### src/rtl/trigger_delay_sweep_ctrl_pkg.sv
`default_nettype none
// ============================================================================
// Module : trigger_delay_sweep_ctrl_pkg
// Brief  : Shared sweep state encoding, command codes and status bit positions.
// Rev    : 1.0
// ============================================================================
package trigger_delay_sweep_ctrl_pkg;

  typedef enum logic [1:0] {
    ST_IDLE    = 2'd0,
    ST_ARMED   = 2'd1,
    ST_HOLDOFF = 2'd2
  } sweep_state_t;

  // Command codes decoded by the UART command FSM.
  localparam logic [7:0] CMD_SWEEP_CFG    = 8'h20;
  localparam logic [7:0] CMD_SWEEP_START  = 8'h21;
  localparam logic [7:0] CMD_SWEEP_ABORT  = 8'h22;
  localparam logic [7:0] CMD_SWEEP_STATUS = 8'h23;

  // Status byte bit positions.
  localparam int STAT_BUSY_BIT = 0;
  localparam int STAT_DONE_BIT = 1;
  localparam int STAT_ERR_BIT  = 2;

endpackage
`default_nettype wire

### src/rtl/trigger_delay_sweep_ctrl.sv
`default_nettype none
// ============================================================================
// Module : trigger_delay_sweep_ctrl
// Brief  : Steps the trigger delay across a programmed range, advancing after
//          a set number of counted delayed-trigger fires per step.
// Rev    : 1.0
// ============================================================================
module trigger_delay_sweep_ctrl #(
  parameter int DELAY_W  = 32,
  parameter int REPEAT_W = 16
) (
  input  logic                clk,
  input  logic                rst,
  input  logic [DELAY_W-1:0]  cfg_start,
  input  logic [DELAY_W-1:0]  cfg_stop,
  input  logic [DELAY_W-1:0]  cfg_step,
  input  logic [REPEAT_W-1:0] cfg_repeat,
  input  logic [REPEAT_W-1:0] cfg_holdoff,
  input  logic                start,
  input  logic                abort,
  input  logic                trig_fired,
  output logic [DELAY_W-1:0]  delay_cycles,
  output logic                delay_update,
  output logic                busy,
  output logic                done,
  output logic                cfg_error,
  output logic [REPEAT_W-1:0] step_index
);
  import trigger_delay_sweep_ctrl_pkg::*;

  sweep_state_t        state_q, state_d;
  logic [DELAY_W-1:0]  delay_q, delay_d;
  logic                update_q, update_d;
  logic                busy_q, busy_d;
  logic                done_q, done_d;
  logic                err_q, err_d;
  logic [REPEAT_W-1:0] step_idx_q, step_idx_d;
  logic [REPEAT_W-1:0] rep_cnt_q, rep_cnt_d;
  logic [REPEAT_W-1:0] hold_cnt_q, hold_cnt_d;
  logic [DELAY_W-1:0]  stop_sh_q, stop_sh_d;
  logic [DELAY_W-1:0]  step_sh_q, step_sh_d;
  logic [REPEAT_W-1:0] rep_sh_q, rep_sh_d;
  logic [REPEAT_W-1:0] hold_sh_q, hold_sh_d;

  logic [DELAY_W:0]    next_w;
  logic [REPEAT_W-1:0] rep_max_w;
  logic [REPEAT_W-1:0] rep_inc_w;

  always_comb begin
    state_d    = state_q;
    delay_d    = delay_q;
    update_d   = 1'b0;
    done_d     = 1'b0;
    err_d      = 1'b0;
    step_idx_d = step_idx_q;
    rep_cnt_d  = rep_cnt_q;
    hold_cnt_d = hold_cnt_q;
    stop_sh_d  = stop_sh_q;
    step_sh_d  = step_sh_q;
    rep_sh_d   = rep_sh_q;
    hold_sh_d  = hold_sh_q;

    // Extra bit catches wrap past the top of the delay range.
    next_w    = {1'b0, delay_q} + {1'b0, step_sh_q};
    rep_max_w = (rep_sh_q == '0) ? {{(REPEAT_W-1){1'b0}}, 1'b1} : rep_sh_q;
    rep_inc_w = rep_cnt_q + 1'b1;

    case (state_q)
      ST_IDLE: begin
        if (!abort && start) begin
          if ((cfg_step == '0) || (cfg_start > cfg_stop)) begin
            err_d = 1'b1;
          end else begin
            stop_sh_d  = cfg_stop;
            step_sh_d  = cfg_step;
            rep_sh_d   = cfg_repeat;
            hold_sh_d  = cfg_holdoff;
            delay_d    = cfg_start;
            update_d   = 1'b1;
            step_idx_d = {{(REPEAT_W-1){1'b0}}, 1'b1};
            rep_cnt_d  = '0;
            hold_cnt_d = '0;
            state_d    = ST_ARMED;
          end
        end
      end
      ST_ARMED: begin
        if (abort) begin
          rep_cnt_d = '0;
          state_d   = ST_IDLE;
        end else if (trig_fired) begin
          if (rep_inc_w < rep_max_w) begin
            rep_cnt_d = rep_inc_w;
            if (hold_sh_q != '0) begin
              hold_cnt_d = hold_sh_q;
              state_d    = ST_HOLDOFF;
            end
          end else begin
            rep_cnt_d = '0;
            if (next_w[DELAY_W] || (next_w[DELAY_W-1:0] > stop_sh_q)) begin
              done_d  = 1'b1;
              state_d = ST_IDLE;
            end else begin
              delay_d    = next_w[DELAY_W-1:0];
              update_d   = 1'b1;
              step_idx_d = step_idx_q + 1'b1;
              if (hold_sh_q != '0) begin
                hold_cnt_d = hold_sh_q;
                state_d    = ST_HOLDOFF;
              end
            end
          end
        end
      end
      ST_HOLDOFF: begin
        if (abort) begin
          hold_cnt_d = '0;
          rep_cnt_d  = '0;
          state_d    = ST_IDLE;
        end else begin
          hold_cnt_d = hold_cnt_q - 1'b1;
          if (hold_cnt_q == {{(REPEAT_W-1){1'b0}}, 1'b1}) begin
            state_d = ST_ARMED;
          end
        end
      end
      default: state_d = ST_IDLE;
    endcase

    busy_d = (state_d != ST_IDLE);
  end

  always_ff @(posedge clk) begin
    if (rst) begin
      state_q    <= ST_IDLE;
      delay_q    <= '0;
      update_q   <= 1'b0;
      busy_q     <= 1'b0;
      done_q     <= 1'b0;
      err_q      <= 1'b0;
      step_idx_q <= '0;
      rep_cnt_q  <= '0;
      hold_cnt_q <= '0;
      stop_sh_q  <= '0;
      step_sh_q  <= '0;
      rep_sh_q   <= '0;
      hold_sh_q  <= '0;
    end else begin
      state_q    <= state_d;
      delay_q    <= delay_d;
      update_q   <= update_d;
      busy_q     <= busy_d;
      done_q     <= done_d;
      err_q      <= err_d;
      step_idx_q <= step_idx_d;
      rep_cnt_q  <= rep_cnt_d;
      hold_cnt_q <= hold_cnt_d;
      stop_sh_q  <= stop_sh_d;
      step_sh_q  <= step_sh_d;
      rep_sh_q   <= rep_sh_d;
      hold_sh_q  <= hold_sh_d;
    end
  end

  assign delay_cycles = delay_q;
  assign delay_update = update_q;
  assign busy         = busy_q;
  assign done         = done_q;
  assign cfg_error    = err_q;
  assign step_index   = step_idx_q;

endmodule
`default_nettype wire

### config.mk
export PLATFORM = ihp-sg13g2
export DESIGN_NAME = trigger_delay_sweep_ctrl
export DESIGN_NICKNAME = d
export VERILOG_FILES = /design/src/rtl/trigger_delay_sweep_ctrl_pkg.sv /design/src/rtl/trigger_delay_sweep_ctrl.sv
export SDC_FILE = /design/constraint.sdc
export NUM_CORES = 1
export LEC_CHECK = 0
export BUFFER_PORTS_ARGS = -buffer_cell sg13g2_buf_2
export CAP_MARGIN = 20
export CORE_ASPECT_RATIO = 1.4
export CORE_MARGIN = 20
export CORE_UTILIZATION = 49
export CTS_CLUSTER_DIAMETER = 120
export CTS_CLUSTER_SIZE = 4
export DETAILED_ROUTE_END_ITERATION = 7
export GPL_TIMING_DRIVEN = 0
export PLACE_DENSITY_LB_ADDON = 0.2
export SLEW_MARGIN = 20
export SYNTH_ARGS = -nofsm -noshare
export SYNTH_HDL_FRONTEND = slang
export SYNTH_SLANG_ARGS = --single-unit
### constraint.sdc
create_clock -name clk -period 3.5 [get_ports clk]
set_input_delay 0 -clock clk [delete_from_list [all_inputs] [get_ports clk]]
set_output_delay 0 -clock clk [all_outputs]
set_load 0.005 [all_outputs]
==> out/results.ini <==
[route]
wire_per_inst_um = 27.93
routed_via_density = 6.211
totalWireLength_mm = 77.97
drc = 0
drtAntennaViolNets = 0
vias = 17340
drt_iter0_markers = 1342
first_pass_iters = 5

[sta]
rsz0062_at_grt = yes
slew_viol_final = 0
hold_viol_final = 0
drv_fanout = 1
worst_slew_pin_slew_ns = 0.6339
min_period_ns = 3.448
min_period_over_period_pct = 98.51
fin_hold_ws_ns = 0.03253
finalClockSkew_ns = 0.009684
maxClockFrequency_mhz = 290.0
setup_tns_ns = 0
finalSetupViolCount = 0
slew_headroom_pct = 74.72

[placed_design]
place_inst = 2577
routabilityCongestion = 0.5442
dp_hpwl_mm = 62.26
post_dp_cell_area_sq_mm = 0.03149
port_buffers = 175

[power_and_ir_drop]
power_density_mw_per_mm2 = 192.0
leakage_uw = 1.491
irDropWorstVdd_mv = 4.721

[finish]
drive_gt1_share_pct = 14.83
final_cell_mix = nand2_1 (290), buf_1 (266), a21oi_1 (238)
design_area_sq_mm = 0.03635
antenna_cells = 0
final_cells = 2792
final_common_cell = nand2_1
final.fill_count = 2975
area_growth_pct = 30.15
fin_util_pct = 64.45
final_nets = 2917

[setup_path]
critPathKind = reg -> reg
reg2reg_depth = 24
path_common_cell = buf_8
worstSetupEndpointType = flip-flop
startpoint_type = flip-flop
critPathArrivalTime_ns = 3.62
crit_family = simple AND/OR/NAND/NOR gates
critPathMaxFanout = 8
critPathBufInv = 9
crit_path_max_incr_delay_ns = 0.24
cp_cell_sequence = buf_16 > buf_8 > a22oi_1 > buf_4 > o21ai_1 > and2_1 > a221oi_1 > buf_4 > o21ai_1 > mux2_2 > nand4_1 > or4_1 > or4_1 > buf_8 > nor4_2 > or4_1 > a22oi_1 > buf_1 > a21o_2 > buf_8 > buf_4 > a21oi_2 > buf_8 > mux2_1
required_ns = 3.68
rrSetupSlack_ns = 0.05
crit_slowest_cell = or4_1
crit_cells = 24

[synthesis]
yosysUniqueCellTypes = 40
avgSynthCellArea_sq_um = 13.11
seq_area_frac_synth_pct = 31.93
synth_seq_cells = 182
yosys.area.top_type = dfrbpq_1
syn_area_sq_mm = 0.02793
synth_flop_cell = dfrbpq_1
netlist.area_leader.share_pct = 31.93
synth_warnings = 1
ys_top_cells_by_area = dfrbpq_1 (32%), a21oi_1 (7.8%), nand2_1 (7.5%)
netlist_instances = 2130

[floorplan]
core_region_area_sq_mm = 0.05639
row_count = 74
die_w_um = 241.8
start_util_pct = 49.52
ios = 185
dieArea_sq_mm = 0.07796
fp.dieH_um = 322.5
taps = 0

[clock_tree]
clkTransAtPathRegs_ns = 0.02
cts_root_buffer = buf_16
cts_buffers = 49
clkSinkCount = 182
clk_latency_ns = 0.30
htreeDepth = 5
cts_tree = built
clk_path_buf_depth = 3

[run]
maxCapViolations = 0

[outcome]
status = finished with violations
violations = fanout limit

[global_routing]
grt_remaining_overflow = 0
grt_pass1_vias = 16020
gr-usage-all-layers_pct = 12.95
grt_pass1_wl_mm = 114.7
grt_max_degree = 17
antenna_found_initial = 0

[worst_hold_path]
hold_class = in -> reg
hold_depth = 4

report_power, final:
group | internal [uW] | switching (uW)
registers | 2930 | 30.7
logic | 535 | 625
clock network | 2040 | 822
total | 5500 | 1480
Yosys cell counts (all sizes together) (54+ instances only):
cell type,instances
nand2,296
buf,269
a21oi,245
nor2,188
dfrbpq,182
o21ai,109
inv,82
nand3,81
a21o,69
xnor2,61
a22oi,59
nand2b,57
nor2b,54
metal layers:
| metal | share of wire [%] | global-route usage, % | wire, um |
|---|---|---|---|
| Metal4 | 9.3 | 1.136 | 7229 |
| Metal2 | 53 | 35.56 | 41130 |
| Metal5 | 0.065 | 0 | 51 |
| Metal3 | 38 | 17.27 | 29560 |
sequential cells by signal (all words and copies together) (netlist names):
register and flops:
delay_update 1, rep_sh_q 16, busy 1, step_sh_q 32
stop_sh_q 32, delay_cycles 32, state_q 2, hold_sh_q 16
step_index 16, hold_cnt_q 16, cfg_error 1, rep_cnt_q 16
done 1
worst register-to-register path, stage delays in order, from the launching register on:
cell and delay (ns):
dfrbpq_2 0.19, buf_16 0.08, buf_8 0.08, a22oi_1 0.09
buf_4 0.12, o21ai_1 0.12, and2_1 0.11, a221oi_1 0.18
buf_4 0.16, o21ai_1 0.11, mux2_2 0.19, nand4_1 0.13
or4_1 0.23, or4_1 0.24, buf_8 0.10, nor4_2 0.20
or4_1 0.17, a22oi_1 0.10, buf_1 0.09, a21o_2 0.14
buf_8 0.08, buf_4 0.09, a21oi_2 0.08, buf_8 0.10
mux2_1 0.16
per-stage QoR:
stage / total power, uW / setup WS [ns]
after global placement: 3915 / 0.1474
after floorplan: 3637 / 0.6539
after global routing: 7197 / -0.1014
after CTS: 6923 / 0.005668
final: 6978 / 0.05211
after detailed placement: 3971 / -0.5539
timing repair:
item	in CTS	in global routing
pin swaps	18	47
setup endpoints to repair	52	72
resized for setup	23	59
hold buffers	112	0
endpoints found under the hold margin	112	0
setup buffers	7	44
final timing paths:
| path | start | to |
|---|---|---|
| max | step_sh_q[0] | hold_cnt_q[10] |
| min | cfg_start[9] | delay_cycles[9] |
| max reg2reg | step_sh_q[0] | hold_cnt_q[10] |
| min reg2reg | stop_sh_q[2] | stop_sh_q[2] |
cells by family (layout without fill, tap and decap cells):
kind of cell,Yosys count,in the layout,synth area share [%]
buf+inv,353,834,12.09
xor+xnor,102,102,5.302
compound gates,527,527,19.36
other cells,1,182,0.02599
mux,32,32,2.079
flops,182,182,31.93
simple gates,933,933,29.21
cell type report:
cell class	count	area [sq um]	area share, %
Clock buffer	49	2223	6.115
Clock inverter	10	54.43	0.1498
Multi-Input combinational cell	1594	15720	43.25
Sequential cell	182	8927	24.56
Buffer	264	2854	7.852
Timing Repair Buffer	429	4801	13.21
Inverter	82	446.3	1.228
Tie cell	182	1321	3.634
No activity file was read; power rests on OpenSTA's default activity.
